This run uses the IHP SG13G2 PDK with a modified .lib file. The gates' delay, capacitance and power values were changed, so the results differ from those of the original IHP SG13G2. The other PDK files (.lef, .gds, wire RC) are unchanged.

==> config.mk <==
export PLATFORM = ihp-sg13g2
export DESIGN_NAME = fetch_pc_unit
export DESIGN_NICKNAME = d
export VERILOG_FILES = /design/src/rtl/rv32_fetch_pkg.sv /design/src/rtl/pc_next_sel.sv /design/src/rtl/fetch_pc_unit.sv
export SDC_FILE = /design/constraint.sdc
export NUM_CORES = 1
export LEC_CHECK = 0
export BUFFER_PORTS_ARGS = -buffer_cell sg13g2_buf_2
export CORE_AREA = 35 35 315 179
export DETAILED_ROUTE_END_ITERATION = 8
export DIE_AREA = 0 0 350 214
export GPL_ROUTABILITY_DRIVEN = 0
export GPL_TIMING_DRIVEN = 0
export LIB_FILES = /design/modified/sg13g2_stdcell_typ_1p20V_25C.lib
export PLACE_DENSITY = 0.65
export SYNTH_ARGS = -nofsm -noshare
export SYNTH_HDL_FRONTEND = slang
export SYNTH_HIERARCHICAL = 1
export SYNTH_SLANG_ARGS = --single-unit
export TNS_END_PERCENT = 30
==> constraint.sdc <==
create_clock -name clk -period 2.45 [get_ports clk]
set_input_delay 0.1225 -clock clk [delete_from_list [all_inputs] [get_ports clk]]
set_output_delay 0.1225 -clock clk [all_outputs]
set_load 0.01 [all_outputs]
==> src/rtl/rv32_fetch_pkg.sv <==
// ---------------------------------------------------------------------------
// rv32_fetch_pkg
//   Shared definitions for the RV32 instruction-fetch stage.
//   - fetch_state_e : fetch FSM state encoding. S_TRAP is only reachable when
//                     the design is built with MISALIGN_CHECK_EN defined.
//   - NOP_INSTR     : ADDI x0,x0,0, the IF/ID contents out of reset.
//   - PC_STEP       : sequential PC increment in bytes.
// ---------------------------------------------------------------------------
package rv32_fetch_pkg;

   typedef enum logic [2:0] {
      S_RESET = 3'd0,
      S_REQ   = 3'd1,
      S_WAIT  = 3'd2,
      S_HOLD  = 3'd3,
      S_TRAP  = 3'd4
   } fetch_state_e;

   localparam logic [31:0] NOP_INSTR = 32'h0000_0013;
   localparam logic [31:0] PC_STEP   = 32'd4;

endpackage

==> src/rtl/pc_next_sel.sv <==
// ---------------------------------------------------------------------------
// pc_next_sel
//   Combinational next-PC select for the fetch stage.
//   Priority: redirect > sequential advance > hold.
// Ports
//   redirect     in   1   take redirect_pc this cycle
//   advance      in   1   an instruction was loaded into IF/ID, step to pc+4
//   pc           in   32  current fetch PC
//   redirect_pc  in   32  redirect target (already aligned by the caller)
//   next_pc      out  32  PC for the next cycle
// ---------------------------------------------------------------------------
module pc_next_sel
   import rv32_fetch_pkg::*;
(
   input  logic        redirect,
   input  logic        advance,
   input  logic [31:0] pc,
   input  logic [31:0] redirect_pc,
   output logic [31:0] next_pc
);

   always_comb begin
      next_pc = pc;
      if (redirect) begin
         next_pc = redirect_pc;
      end else if (advance) begin
         // Mod-2^32: 32'hFFFF_FFFC steps to 0 silently.
         next_pc = pc + PC_STEP;
      end
   end

endmodule

==> src/rtl/fetch_pc_unit.sv <==
// ---------------------------------------------------------------------------
// fetch_pc_unit
//   IF stage of the RV32 core. Holds the PC, issues one-outstanding
//   instruction-memory requests and drives the IF/ID register for decode.
//   Optional build macro: MISALIGN_CHECK_EN (misaligned redirect trap).
//
// Handshakes:
//   imem: a request is accepted in any cycle with imem_req && imem_ready;
//         imem_req/imem_addr are stable while waiting for imem_ready unless a
//         redirect withdraws the request. The response arrives as a single
//         imem_rvalid pulse at least one cycle after acceptance.
//   IF/ID: decode consumes the register in every cycle with stall == 0;
//         if_valid marks whether the content is a live instruction.
//
// Ports
//   clk, reset         clock; synchronous active-high reset
//   stall              hold IF/ID contents (decode not accepting)
//   redirect           taken branch/jump from EX, flush and refetch
//   redirect_pc  [32]  redirect target
//   imem_req           request valid
//   imem_addr    [32]  request byte address, word aligned
//   imem_ready         memory accepts the request this cycle
//   imem_rvalid        response valid
//   imem_rdata   [32]  instruction word
//   if_valid           IF/ID holds a live instruction
//   if_pc        [32]  PC of if_instr
//   if_pc_plus4  [32]  if_pc + 4 (registered)
//   if_instr     [32]  fetched instruction
//   fetch_misalign     (MISALIGN_CHECK_EN) one-cycle pulse on misaligned redirect
//   misalign_addr[32]  (MISALIGN_CHECK_EN) offending redirect target
//   fsm_state          debug view of the fetch FSM state
// ---------------------------------------------------------------------------
module fetch_pc_unit
   import rv32_fetch_pkg::*;
#(
   parameter logic [31:0] RESET_VECTOR = 32'h0000_0000
) (
   input  logic         clk,
   input  logic         reset,
   input  logic         stall,
   input  logic         redirect,
   input  logic [31:0]  redirect_pc,
   output logic         imem_req,
   output logic [31:0]  imem_addr,
   input  logic         imem_ready,
   input  logic         imem_rvalid,
   input  logic [31:0]  imem_rdata,
   output logic         if_valid,
   output logic [31:0]  if_pc,
   output logic [31:0]  if_pc_plus4,
   output logic [31:0]  if_instr,
`ifdef MISALIGN_CHECK_EN
   output logic         fetch_misalign,
   output logic [31:0]  misalign_addr,
`endif
   output fetch_state_e fsm_state
);

   fetch_state_e state_q, state_d;
   logic [31:0]  pc_q, pc_next;
   logic [31:0]  skid_q, skid_d;
   logic [31:0]  load_data;
   logic [31:0]  target_pc;
   logic         kill_q, kill_d;
   logic         valid_d;
   logic         load;
   logic         accept;
   logic         redirect_act, redirect_bad, redirect_ok;

`ifdef MISALIGN_CHECK_EN
   assign target_pc    = redirect_pc;
   assign redirect_bad = (redirect_pc[1:0] != 2'b00);
`else
   // Without the trap the low bits are simply dropped.
   assign target_pc    = redirect_pc & 32'hFFFF_FFFC;
   assign redirect_bad = 1'b0;
`endif

   // Redirects are ignored in S_RESET; elsewhere they beat stall and rvalid.
   assign redirect_act = redirect && (state_q != S_RESET);
   assign redirect_ok  = redirect_act && !redirect_bad;

   assign imem_req  = (state_q == S_REQ);
   assign imem_addr = pc_q;
   assign accept    = imem_req && imem_ready;
   assign fsm_state = state_q;

   pc_next_sel u_pc_next_sel (
      .redirect    (redirect_ok),
      .advance     (load),
      .pc          (pc_q),
      .redirect_pc (target_pc),
      .next_pc     (pc_next)
   );

   always_comb begin
      state_d   = state_q;
      kill_d    = kill_q;
      skid_d    = skid_q;
      load      = 1'b0;
      load_data = imem_rdata;
      // Decode empties IF/ID on any unstalled cycle; a load below refills it.
      valid_d   = if_valid && stall;

      if (redirect_act) begin
         valid_d = 1'b0;
         if (redirect_bad) begin
            state_d = S_TRAP;
            kill_d  = 1'b0;
         end else if (state_q == S_WAIT) begin
            // Response arriving with the redirect is the stale one: drop it.
            if (imem_rvalid) begin
               state_d = S_REQ;
               kill_d  = 1'b0;
            end else begin
               state_d = S_WAIT;
               kill_d  = 1'b1;
            end
         end else if ((state_q == S_REQ) && accept) begin
            state_d = S_WAIT;
            kill_d  = 1'b1;
         end else begin
            state_d = S_REQ;
         end
      end else begin
         case (state_q)
            S_RESET: state_d = S_REQ;
            S_REQ: begin
               if (accept) state_d = S_WAIT;
            end
            S_WAIT: begin
               if (imem_rvalid) begin
                  if (kill_q) begin
                     kill_d  = 1'b0;
                     state_d = S_REQ;
                  end else if (if_valid && stall) begin
                     skid_d  = imem_rdata;
                     state_d = S_HOLD;
                  end else begin
                     load    = 1'b1;
                     state_d = S_REQ;
                  end
               end
            end
            S_HOLD: begin
               if (!stall) begin
                  load      = 1'b1;
                  load_data = skid_q;
                  state_d   = S_REQ;
               end
            end
            S_TRAP:  state_d = S_TRAP;
            default: state_d = S_RESET;
         endcase
      end

      if (load) valid_d = 1'b1;
   end

   always_ff @(posedge clk) begin
      if (reset) begin
         state_q     <= S_RESET;
         pc_q        <= RESET_VECTOR;
         kill_q      <= 1'b0;
         skid_q      <= NOP_INSTR;
         if_valid    <= 1'b0;
         if_pc       <= RESET_VECTOR;
         if_pc_plus4 <= RESET_VECTOR + PC_STEP;
         if_instr    <= NOP_INSTR;
      end else begin
         state_q  <= state_d;
         pc_q     <= pc_next;
         kill_q   <= kill_d;
         skid_q   <= skid_d;
         if_valid <= valid_d;
         if (load) begin
            if_pc       <= pc_q;
            if_pc_plus4 <= pc_q + PC_STEP;
            if_instr    <= load_data;
         end
      end
   end

`ifdef MISALIGN_CHECK_EN
   always_ff @(posedge clk) begin
      if (reset) begin
         fetch_misalign <= 1'b0;
         misalign_addr  <= 32'h0;
      end else begin
         fetch_misalign <= redirect_act && redirect_bad;
         if (redirect_act && redirect_bad) misalign_addr <= redirect_pc;
      end
   end
`endif

endmodule

==> ihp-sg13g2_excerpts/config.mk <==
# Excerpt of ihp-sg13g2/config.mk
# The design's config.mk overrides what is set with ?=.
export DONT_USE_CELLS += \
sg13g2_lgcp_1 \
sg13g2_sighold \
sg13g2_slgcp_1 \
sg13g2_dfrbp_2
export CORE_MARGIN ?= 17.5
export PLACE_DENSITY ?= 0.65
export MIN_ROUTING_LAYER    ?= Metal2
export MAX_ROUTING_LAYER    ?= Metal5
==> ihp-sg13g2_excerpts/tech.lef <==
# Excerpt of ihp-sg13g2/lef/sg13g2_tech.lef
LAYER Metal1
  TYPE ROUTING ;
  DIRECTION HORIZONTAL ;
  PITCH 0.42 ;
  WIDTH 0.16 ;
END Metal1
LAYER Metal2
  TYPE ROUTING ;
  DIRECTION VERTICAL ;
  PITCH 0.48 ;
  WIDTH 0.20 ;
END Metal2
LAYER Metal3
  TYPE ROUTING ;
  DIRECTION HORIZONTAL ;
  PITCH 0.42 ;
  WIDTH 0.20 ;
END Metal3
LAYER Metal4
  TYPE ROUTING ;
  DIRECTION VERTICAL ;
  PITCH 0.48 ;
  WIDTH 0.20 ;
END Metal4
LAYER Metal5
  TYPE ROUTING ;
  DIRECTION HORIZONTAL ;
  PITCH 0.42 ;
  WIDTH 0.20 ;
END Metal5
# Excerpt of ihp-sg13g2/lef/sg13g2_stdcell.lef
SITE CoreSite
  CLASS CORE ;
  SIZE 0.48 BY 3.78 ;
END CoreSite
==> ihp-sg13g2_excerpts/setRC.tcl <==
# Excerpt of ihp-sg13g2/setRC.tcl
# Resistance in kohm and capacitance in pF, per um of wire. Final timing uses extracted values instead.
set_layer_rc -layer Metal2 -resistance 2.53519E-03 -capacitance 1.69121E-04
set_layer_rc -layer Metal3 -resistance 1.54329E-03 -capacitance 1.82832E-04
set_layer_rc -layer Metal4 -resistance 6.31424E-04 -capacitance 1.66454E-04
set_layer_rc -layer Metal5 -resistance 6.84051E-04 -capacitance 8.57431E-05
set_wire_rc -signal -resistance 2.07259E-03 -capacitance 1.73072E-04
set_wire_rc -clock -resistance 2.48603E-03 -capacitance 1.44812E-04
==> ihp-sg13g2_excerpts/modified/cells.lib <==
/* modified .lib (not the original values) */
/* Excerpt of the modified library that the flow read. It holds, for a selection of cell families,
   the type with the most total area after synthesis. Some cells of the worst setup path after
   synthesis are included. Some of that path's arcs have their delay table, with only the index
   points near the path's slews and loads. Of an arc's conditions, only those that set its delay on
   the path are kept. The other tables are samples, cut to their first index points. Other cells,
   attributes and tables are omitted. */
/* /design/modified/sg13g2_stdcell_typ_1p20V_25C.lib (modified) */
library (sg13g2_stdcell_typ_1p20V_25C) {
  delay_model : table_lookup;
  capacitive_load_unit (1,pf);
  leakage_power_unit : "1pW";
  time_unit : "1ns";
  voltage_unit : "1V";
  input_threshold_pct_fall : 50;
  input_threshold_pct_rise : 50;
  nom_voltage : 1.2;
  output_threshold_pct_fall : 50;
  output_threshold_pct_rise : 50;
  slew_lower_threshold_pct_fall : 20;
  slew_lower_threshold_pct_rise : 20;
  slew_upper_threshold_pct_fall : 80;
  slew_upper_threshold_pct_rise : 80;
  power_lut_template (POWER_7x7ds1) {
    variable_1 : input_transition_time;
    variable_2 : total_output_net_capacitance;
  }
  lu_table_template (TIMING_DELAY_7x7ds1) {
    variable_1 : input_net_transition;
    variable_2 : total_output_net_capacitance;
  }
  power_lut_template (passive_POWER_7x1ds1) {
    variable_1 : input_transition_time;
  }
  cell (sg13g2_a21oi_1) {
    area : 9.072;
    cell_leakage_power : 140.807;
    pin (Y) {
      direction : "output";
      function : "!((A1*A2)+B1)";
      timing () {
        related_pin : "A1";
        timing_sense : negative_unate;
        timing_type : combinational;
        cell_rise (TIMING_DELAY_7x7ds1) {
          index_1 ("0.0186, 0.0966");
          index_2 ("0.001, 0.0234");
          values ( \
            "0.0520703, 0.19836", \
            "0.0806391, 0.23439" \
          );
        }
      }
      internal_power () {
        related_pin : "B1";
        rise_power (POWER_7x7ds1) {
          index_1 ("0.0186, 0.0966, 0.174");
          index_2 ("0.001, 0.0234");
          values ( \
            "0.00222683, 0.00267113", \
            "0.0021678, 0.00242401", \
            "0.00232072, 0.002348" \
          );
        }
      }
    }
    pin (A1) {
      direction : "input";
      capacitance : 0.00316462;
    }
    pin (A2) {
      direction : "input";
      capacitance : 0.00320196;
    }
    pin (B1) {
      direction : "input";
      capacitance : 0.0030222;
    }
  }
  cell (sg13g2_and2_1) {
    area : 9.072;
    cell_leakage_power : 279.348;
    pin (X) {
      direction : "output";
      function : "(A*B)";
      timing () {
        related_pin : "A";
        timing_sense : positive_unate;
        timing_type : combinational;
        cell_rise (TIMING_DELAY_7x7ds1) {
          index_1 ("0.0186, 0.0966");
          index_2 ("0.001, 0.0234");
          values ( \
            "0.0636456, 0.129679", \
            "0.0945477, 0.161515" \
          );
        }
      }
    }
    pin (A) {
      direction : "input";
      capacitance : 0.00231373;
    }
    pin (B) {
      direction : "input";
      capacitance : 0.00230787;
    }
  }
  cell (sg13g2_buf_16) {
    area : 45.36;
    pin (X) {
      direction : "output";
      function : "A";
      timing () {
        related_pin : "A";
        timing_sense : positive_unate;
        timing_type : combinational;
        cell_rise (TIMING_DELAY_7x7ds1) {
          index_1 ("0.0186, 0.0966");
          index_2 ("0.001, 0.3744");
          values ( \
            "0.0610069, 0.141637", \
            "0.102035, 0.183966" \
          );
        }
      }
    }
    pin (A) {
      direction : "input";
      capacitance : 0.0184139;
    }
  }
  cell (sg13g2_buf_8) {
    area : 23.5872;
    cell_leakage_power : 1115.23;
    pin (X) {
      direction : "output";
      function : "A";
    }
    pin (A) {
      direction : "input";
      capacitance : 0.00925104;
    }
  }
  cell (sg13g2_dfrbpq_1) {
    area : 48.9888;
    cell_leakage_power : 638.145;
    pin (Q) {
      direction : "output";
      function : "IQ";
      timing () {
        related_pin : "CLK";
        timing_sense : non_unate;
        timing_type : rising_edge;
        cell_fall (TIMING_DELAY_7x7ds1) {
          index_1 ("0.0186, 0.0966, 0.174");
          index_2 ("0.001, 0.0234");
          values ( \
            "0.138857, 0.188206", \
            "0.172705, 0.222168", \
            "0.195459, 0.244896" \
          );
        }
      }
    }
    pin (CLK) {
      direction : "input";
      capacitance : 0.00290816;
      internal_power () {
        rise_power (passive_POWER_7x1ds1) {
          index_1 ("0.0186, 0.0966");
          values ( \
            "0.0122619, 0.0118332" \
          );
        }
      }
    }
    pin (D) {
      direction : "input";
      capacitance : 0.0014906;
    }
    pin (RESET_B) {
      direction : "input";
      capacitance : 0.00534099;
    }
    ff (IQ,IQN) {
      clear : "RESET_B'";
      clocked_on : "CLK";
      next_state : "D";
    }
  }
  cell (sg13g2_inv_1) {
    area : 5.4432;
    cell_leakage_power : 108.996;
    pin (Y) {
      direction : "output";
      function : "!(A)";
    }
    pin (A) {
      direction : "input";
      capacitance : 0.00329757;
    }
  }
  cell (sg13g2_inv_8) {
    area : 18.144;
    pin (Y) {
      direction : "output";
      function : "!(A)";
      timing () {
        related_pin : "A";
        timing_sense : negative_unate;
        timing_type : combinational;
        cell_rise (TIMING_DELAY_7x7ds1) {
          index_1 ("0.0186, 0.0966, 0.174");
          index_2 ("0.001, 0.1872, 0.312");
          values ( \
            "0.0197614, 0.1024, 0.154977", \
            "0.03636, 0.153688, 0.208392", \
            "0.04429, 0.194402, 0.25546" \
          );
        }
      }
    }
    pin (A) {
      direction : "input";
      capacitance : 0.0258183;
    }
  }
  cell (sg13g2_mux2_1) {
    area : 18.144;
    cell_leakage_power : 342.411;
    pin (X) {
      direction : "output";
      function : "(!S*A0)+(S*A1)";
      timing () {
        related_pin : "A0";
        timing_sense : positive_unate;
        timing_type : combinational;
        cell_rise (TIMING_DELAY_7x7ds1) {
          index_1 ("0.0186, 0.0966, 0.174");
          index_2 ("0.001, 0.0234, 0.039");
          values ( \
            "0.0979808, 0.185564, 0.240616", \
            "0.142025, 0.230021, 0.285192", \
            "0.171996, 0.2611, 0.316449" \
          );
        }
      }
    }
    pin (A0) {
      direction : "input";
      capacitance : 0.00294738;
    }
    pin (A1) {
      direction : "input";
      capacitance : 0.00305769;
    }
    pin (S) {
      direction : "input";
      capacitance : 0.00535333;
    }
  }
  cell (sg13g2_nand2_1) {
    area : 7.2576;
    cell_leakage_power : 151.117;
    pin (Y) {
      direction : "output";
      function : "!(A*B)";
      internal_power () {
        related_pin : "B";
        rise_power (POWER_7x7ds1) {
          index_1 ("0.0186, 0.0966, 0.174");
          index_2 ("0.001, 0.0234, 0.039");
          values ( \
            "0.00203324, 0.00218702, 0.0021613", \
            "0.00187423, 0.00204513, 0.00205055", \
            "0.00199549, 0.00198085, 0.00201953" \
          );
        }
      }
    }
    pin (A) {
      direction : "input";
      capacitance : 0.00236646;
    }
    pin (B) {
      direction : "input";
      capacitance : 0.00244206;
    }
  }
  cell (sg13g2_nand4_1) {
    area : 10.8864;
    pin (Y) {
      direction : "output";
      function : "!(A*B*C*D)";
      timing () {
        related_pin : "B";
        timing_sense : negative_unate;
        timing_type : combinational;
        cell_fall (TIMING_DELAY_7x7ds1) {
          index_1 ("0.0186, 0.0966");
          index_2 ("0.001, 0.0234");
          values ( \
            "0.0847556, 0.296546", \
            "0.115554, 0.334658" \
          );
        }
      }
    }
    pin (A) {
      direction : "input";
      capacitance : 0.00235424;
    }
    pin (B) {
      direction : "input";
      capacitance : 0.00246848;
    }
    pin (C) {
      direction : "input";
      capacitance : 0.00248384;
    }
    pin (D) {
      direction : "input";
      capacitance : 0.00245946;
    }
  }
  cell (sg13g2_nor2_1) {
    area : 7.2576;
    cell_leakage_power : 116.093;
    pin (Y) {
      direction : "output";
      function : "!(A+B)";
    }
    pin (A) {
      direction : "input";
      capacitance : 0.00282783;
    }
    pin (B) {
      direction : "input";
      capacitance : 0.00271473;
    }
  }
  cell (sg13g2_nor4_2) {
    area : 21.7728;
    pin (Y) {
      direction : "output";
      function : "!(A+B+C+D)";
      timing () {
        related_pin : "A";
        timing_sense : negative_unate;
        timing_type : combinational;
        cell_rise (TIMING_DELAY_7x7ds1) {
          index_1 ("0.0186, 0.0966, 0.174");
          index_2 ("0.001, 0.0468");
          values ( \
            "0.104532, 0.362947", \
            "0.12846, 0.387393", \
            "0.144115, 0.405755" \
          );
        }
      }
    }
    pin (A) {
      direction : "input";
      capacitance : 0.00535576;
    }
    pin (B) {
      direction : "input";
      capacitance : 0.00531696;
    }
    pin (C) {
      direction : "input";
      capacitance : 0.00527502;
    }
    pin (D) {
      direction : "input";
      capacitance : 0.00514659;
    }
  }
  cell (sg13g2_o21ai_1) {
    area : 9.072;
    cell_leakage_power : 179.829;
    pin (Y) {
      direction : "output";
      function : "!((A1+A2)*B1)";
      timing () {
        related_pin : "A2";
        timing_sense : negative_unate;
        timing_type : combinational;
        cell_rise (TIMING_DELAY_7x7ds1) {
          index_1 ("0.0186, 0.0966");
          index_2 ("0.001, 0.0234, 0.039");
          values ( \
            "0.0725199, 0.268291, 0.401433", \
            "0.108993, 0.31247, 0.446048" \
          );
        }
      }
    }
    pin (A1) {
      direction : "input";
      capacitance : 0.00343898;
    }
    pin (A2) {
      direction : "input";
      capacitance : 0.00340741;
    }
    pin (B1) {
      direction : "input";
      capacitance : 0.00327382;
    }
  }
  cell (sg13g2_or2_1) {
    area : 9.072;
    cell_leakage_power : 233.237;
    pin (X) {
      direction : "output";
      function : "(A+B)";
      timing () {
        related_pin : "A";
        timing_sense : positive_unate;
        timing_type : combinational;
        cell_fall (TIMING_DELAY_7x7ds1) {
          index_1 ("0.0186, 0.0966, 0.174");
          index_2 ("0.001, 0.0234");
          values ( \
            "0.110347, 0.187277", \
            "0.145285, 0.223194", \
            "0.169688, 0.2496" \
          );
        }
      }
    }
    pin (A) {
      direction : "input";
      capacitance : 0.00222187;
    }
    pin (B) {
      direction : "input";
      capacitance : 0.00206741;
    }
  }
  cell (sg13g2_tiehi) {
    area : 7.2576;
    cell_leakage_power : 72.002;
    pin (L_HI) {
      direction : "output";
      function : "1";
    }
  }
  cell (sg13g2_xor2_1) {
    area : 14.5152;
    cell_leakage_power : 238.414;
    pin (X) {
      direction : "output";
      function : "(A^B)";
      timing () {
        related_pin : "B";
        timing_sense : positive_unate;
        timing_type : combinational;
        when : "!A";
        cell_fall (TIMING_DELAY_7x7ds1) {
          index_1 ("0.0966, 0.174");
          index_2 ("0.001, 0.0234");
          values ( \
            "0.133492, 0.207695", \
            "0.158785, 0.234856" \
          );
        }
      }
    }
    pin (A) {
      direction : "input";
      capacitance : 0.00540055;
    }
    pin (B) {
      direction : "input";
      capacitance : 0.00482747;
    }
  }
}
(results with the modified .lib)
# After elaboration in Yosys (flattened, before gate mapping)
# Index checks and enable logic that the tools add are counted.
[totals]
register_bits = 165
input_bits = 70
out_inout_bits = 133
wordCells = 62
[op_classes]
n_addsub = 1
eq_ne = 7
muxes = 29
n_bitwise = 2
n_reduce_logical = 14
[ops]
columns = ["operator", "n"]
rows = [
  ["$mux 32", 5],
  ["$add 32x3->32 const B", 1],
  ["$mux 3", 5],
  ["$pmux 3 s5", 1],
  ["$mux 1", 13],
  ["$mux 2", 4],
  ["$reduce_bool 2->1", 4],
  ["$eq 3x2->1 const B", 2],
  ["$ne 3x3->1 const B", 2],
  ["$reduce_and 3->1", 2],
  ["$reduce_and 5->1", 1],
  ["$logic_and 1x1->1", 4],
  ["$eq 3x1->1 const B", 1],
  ["$eq 3x3->1 const B", 1],
  ["$logic_not 3->1", 1],
  ["$ne 3x1->1 const B", 1],
  ["$reduce_bool 3->1", 1],
  ["$not 1->1", 2],
  ["$pmux 1 s2", 1],
  ["$reduce_or 2->1", 1],
]

# Depth between registers and ports, before layout
[depth]
depth_word = 8
depth_mapped = 18
ltp_nobuf = 10

# By module
# Netlist, hierarchy kept.
[modules_own_cells]
columns = ["module", "instances", "cells_each", "area_per_inst_um2", "seq_area_each_um2"]
rows = [
  ["fetch_pc_unit", 1, 775, 13983.6, 7985.2],
  ["pc_next_sel", 1, 145, 1506.0, 0.0],
]

# Least setup slack after synthesis
# No wires, ideal clock.
[synth_path]
path_kind = "reg2reg"
from = "register state_q[2] (netlist: fsm_state[2])"
to = "register pc_q[30] (netlist: imem_addr[30])"
setup_ns = 0.111
arrival_time_ns = 2.136
required_ns = 2.339
slack_ns = 0.203
path_stages_with_launch = 19
n_path_buf = 8
synth_period_minus_slack_ns = 2.247
path_cell_list = "dfrbpq_1 buf_4 or2_1 buf_4 nor3_2 buf_8 nor2b_2 buf_8 inv_8 buf_16 buf_8 nand4_1 buf_4 nor4_2 buf_8 nand4_1 xor2_1 o21ai_1 nor2b_1"
[synth_between]
elab_chain_len = 4
elab_cells_between_ends = 8
cone_classes = "eq/ne: 2; mux: 3; reduce/logical: 3"
[synth_rtl]
columns = ["item", "line_no", "text"]
rows = [
  ["start, declared", "fetch_pc_unit.sv:59", "fetch_state_e state_q, state_d;"],
  ["start signal, assigned", "fetch_pc_unit.sv:171", "state_q <= state_d;"],
  ["$eq 3x2->1 / $reduce_bool 3->1 (equally long branches)", "fetch_pc_unit.sv:126, fetch_pc_unit.sv:80", ""],
  ["$pmux 1 s2 / $logic_and 1x1->1 (equally long branches)", "fetch_pc_unit.sv:126, fetch_pc_unit.sv:80", ""],
  ["$mux 1 (*)", "fetch_pc_unit.sv:105", "if (redirect_act) begin"],
  ["named net load", "fetch_pc_unit.sv:66", "logic load;"],
  ["$reduce_bool 2->1 (no source line) (*)", "--", ""],
  ["end signal, assigned", "fetch_pc_unit.sv:172", "pc_q <= pc_next;"],
  ["end, declared", "fetch_pc_unit.sv:60", "logic [31:0] pc_q, pc_next;"],
]
# Mark *: on every way through the listed nets, which the timed path passes. The rest lies on a longest branch.
# A chain may end at the register's enable or synchronous reset.

# Worst setup path after layout
[layout_path]
from = "register state_q[1] (netlist: fsm_state[1])"
to = "register pc_q[24] (netlist: imem_addr[24])"
# The elaborated chain is that of the path after synthesis.

# Use of the excerpt's cells after synthesis
[synth_cells_by_type]
columns = ["cell", "n", "total_area_um2"]
rows = [
  ["dfrbpq_1", 163, 7985.2],
  ["nand2_1", 177, 1284.6],
  ["a21oi_1", 90, 816.5],
  ["nor2_1", 90, 653.2],
  ["mux2_1", 35, 635.0],
  ["xor2_1", 38, 551.6],
  ["o21ai_1", 60, 544.3],
  ["buf_8", 17, 401.0],
  ["nand4_1", 24, 261.3],
  ["buf_16", 2, 90.7],
  ["nor4_2", 4, 87.1],
  ["and2_1", 7, 63.5],
  ["or2_1", 4, 36.3],
  ["inv_1", 5, 27.2],
  ["inv_8", 1, 18.1],
  ["tiehi", 1, 7.3],
  ["other types (21)", 202, 2026.7],
  ["total", 920, 15489.5],
]

# Slew, load and delay along the worst setup path after synthesis
# No wires, ideal clock.
[synth_path_start]
path_kind = "reg2reg"
launch_clock_arrival_ns = 0.0000
[synth_path_arcs]
columns = ["cell", "pins", "edges", "input_transition_ns", "output_load_pF", "cell_delay_ns"]
rows = [
  ["dfrbpq_1", "CLK -> Q", "rise -> fall", 0.0000, 0.0138, 0.1590],
  ["buf_4", "A -> X", "fall -> fall", 0.0461, 0.0203, 0.0971],
  ["or2_1", "A -> X", "fall -> fall", 0.0341, 0.0038, 0.1270],
  ["buf_4", "A -> X", "fall -> fall", 0.0362, 0.0188, 0.0908],
  ["nor3_2", "B -> Y", "fall -> rise", 0.0326, 0.0094, 0.1004],
  ["buf_8", "A -> X", "rise -> rise", 0.0938, 0.0340, 0.1149],
  ["nor2b_2", "A -> Y", "rise -> fall", 0.0365, 0.0091, 0.0334],
  ["buf_8", "A -> X", "fall -> fall", 0.0314, 0.0400, 0.0904],
  ["inv_8", "A -> Y", "fall -> rise", 0.0336, 0.0553, 0.0490],
  ["buf_16", "A -> X", "rise -> rise", 0.0458, 0.0791, 0.0922],
  ["buf_8", "A -> X", "rise -> rise", 0.0376, 0.0407, 0.0879],
  ["nand4_1", "B -> Y", "rise -> fall", 0.0374, 0.0038, 0.1192],
  ["buf_4", "A -> X", "fall -> fall", 0.1187, 0.0213, 0.1323],
  ["nor4_2", "A -> Y", "fall -> rise", 0.0377, 0.0170, 0.2010],
  ["buf_8", "A -> X", "rise -> rise", 0.2016, 0.0255, 0.1468],
  ["nand4_1", "D -> Y", "rise -> fall", 0.0378, 0.0048, 0.1419],
  ["xor2_1", "B -> X", "fall -> fall", 0.1230, 0.0032, 0.1495],
  ["o21ai_1", "A2 -> Y", "fall -> rise", 0.0693, 0.0021, 0.1064],
  ["nor2b_1", "B_N -> Y", "rise -> rise", 0.0832, 0.0015, 0.0963],
]
[synth_path_end]
arrival_time_ns = 2.1356
required_ns = 2.3386
slack_ns = 0.2030

(results with the modified .lib)
==> run metrics <==
vias in the first global route ~7900; routed vias/inst 5.41; RSZ-0062 raised after global routing false; post-route clock period utilization 92.6%; max-fanout violation count 1; max incr delay on CP 0.20 ns; Final Net Count around 1500; Worst R2R Start fsm_state[1]; starting DRC count in detailed routing a little over 400; cells after synthesis 920; GRT overflow 0; Crit path arrival time ~2.5 ns; DRT antenna net count 0; worst-margin pin slew approximately 0.44 ns; Pwr per Cell Area 405 nW/um2; max_slew headroom about 83%; crit-path cells buf_8 -> buf_8 -> nor2b_2 -> nand4_1 -> nor2b_2 -> inv_16 -> buf_16 -> buf_16 -> nand4_1 -> buf_4 -> nor4_2 -> buf_8 -> buf_2 -> nand4_1 -> xor2_1 -> o21ai_1 -> nor2b_1; share of cells above drive strength 1 21.1%; I/O pins 203; Num CTS Buffers 49; family with the most delay on the worst path simple AND/OR/NAND/NOR gates; Max Slew Vio Count 0; crit path buf inv count 8; failing checks fanout limit; input/output buffers 199; H-tree depth 5; Placed Area 19000 um2; FILL cells 2144; Top FF cell, synth dfrbpq_1; Hold WS 0.0372 ns; yosys warns 4; CTS tree built; Pwr Total 8.87 mW; final instance area approximately 22000 um2; Starting Density 39.6%; clock buffer depth 3; Distinct cells, synth 37; CP Class reg -> reg; status complete, but fails checks; Clk Latency, worst-skew pair 0.33 ns; Total Wirelength 44200 um; clock transition at the registers of the reported paths around 0.02 ns; Critical Path End Type flip-flop; Final Setup Violations 0; chip height 214 um; Sink Count 163; root buffer cell buf_16; total number of vias around 7800; Tapcells 0; Util after Layout 56.0%; sequential element share of the synthesized area 51.6%; global-route wire length before repair 63600 um; Setup WS post-layout 0.180 ns; minimum clock period 2.27 ns; Die Wd 350 um; row count 37; max cap viols 0; worst hold path class in -> reg; commonest non-fill, non-tap cells in the layout buf_2, nand2_1, tiehi; Residual DRC 0; pre-CTS WS -0.920 ns; Final HPWL DP between 30000 and 40000 um; Area growth syn-to-layout 41.5%; CP Launch Point fsm_state[1]; critical path peak fanout 8; critical hold path startpoint imem_rdata[4]; Req. time, crit path 2.66 ns; Peak Freq 441 MHz; Initial DRT Pass Iterations 5; clock skew 0.00947 ns; post-synthesis register bit count approximately 160; WL/cell 30.5 um; initial antenna violation count 0; GRT Total Usage 7.58%; Worst VDD drop 13300 uV; commonest non-fill, non-tap cell in the layout buf_2; Synth Area per Inst 16.8 um2; Pleak roughly 1600 nW; Worst setup SP type flip-flop; pin count of the biggest net entering global routing 17; Core ar. 39100 um2; mapped cell area about 15000 um2; CP max stage cell nor4_2; diode count 0; Hold Vio Cnt, Final 0; full die area 74900 um2
cells by family after synthesis:
family / count (synthesis) / share of synthesized area, %
xor gates and xnor gates: 53 / 4.97
other: 2 / 0.0937
muxes: 35 / 4.10
AOI/OAI and AO/OA: 155 / 9.21
DFF: 163 / 51.6
and+or+nand+nor: 436 / 23.6
buffers and inverters: 76 / 6.43
cells in the mapped netlist, types with 7 or more instances:
library cell    n  share of area, %
a21oi_1        90               5.3
o21ai_1        60               3.5
nor2_1         90               4.2
dfrbpq_1      163                52
buf_1          29               1.4
and2_1          7              0.41
xor2_1         38               3.6
nor3_1         40               2.3
xnor2_1        15               1.4
mux2_1         35               4.1
buf_2          13              0.76
nand2_1       177               8.3
nor2b_1        36               2.1
nand3_1        24               1.4
nand4_1        24               1.7
buf_4           9              0.84
buf_8          17               2.6
power breakdown:
part           internal (mW)  switching [mW]  total [mW]
Combinational          0.335           0.345       0.680
Clock                   2.87            1.12        3.99
Sequential              4.14          0.0608        4.20
sequential cells by signal, indices dropped and copies added (netlist names):
name,cells
fsm_state,3
if_valid,1
if_pc_plus4,30
kill_q,1
imem_addr,32
if_pc,32
if_instr,32
skid_q,32
cell type report:
| type | count | area [um2] | share of cell area, % |
|---|---|---|---|
| inverter | 6 | 61.7 | 0.282 |
| timing repair buffer | 316 | 3040 | 13.9 |
| clock inverter | 3 | 16.3 | 0.0745 |
| multi-input combinational | 679 | 6510 | 29.7 |
| buffer | 66 | 875 | 3.99 |
| sequential | 163 | 7990 | 36.5 |
| clock buffer | 49 | 2220 | 10.1 |
| tie | 165 | 1200 | 5.46 |
what timing repair did:
item	CTS	global route
hold endpoints to repair	32	0
endpoints found under the setup margin	27	21
pin swaps	11	4
gates resized for setup	14	6
setup buffers	12	3
hold buffers	32	0
routing by layer:
| metal | vias up | wire, um | track usage [%] |
|---|---|---|---|
| Metal5 | - | 0 | 0 |
| Metal4 | 0 | 958 | 0.0398 |
| Metal1 | 4136 | - | - |
| Metal2 | 3537 | 26300 | 20.7 |
| Metal3 | 152 | 16900 | 10.7 |
worst register-to-register path: cells and delay by family (launching register included):
family          cells  stage delay [ns]
compound gates      1             0.12
xor+xnor            1             0.17
simple gates        7             0.95
flops               1             0.17
buf+inv             8             0.73
stage by stage:
| stage | TNS (ns) | instances |
|---|---|---|
| 2_1_floorplan | 0 | 1083 |
| 3_3_place_gp | -0.923 | 1282 |
| 3_5_place_dp | -16.63 | 1354 |
| 4_1_cts | 0 | 1446 |
| 5_1_grt | 0 | 1447 |
| 6_report | 0 | 1447 |
final timing paths:
| check | endpoint | slack, ns | cells past startpoint |
|---|---|---|---|
| min reg2reg | if_instr[11] | 0.28 | 2 |
| max | imem_addr[24] | 0.18 | 17 |
| min | skid_q[4] | 0.04 | 3 |
| max reg2reg | imem_addr[24] | 0.18 | 17 |
(Power assumes the default switching activity.)
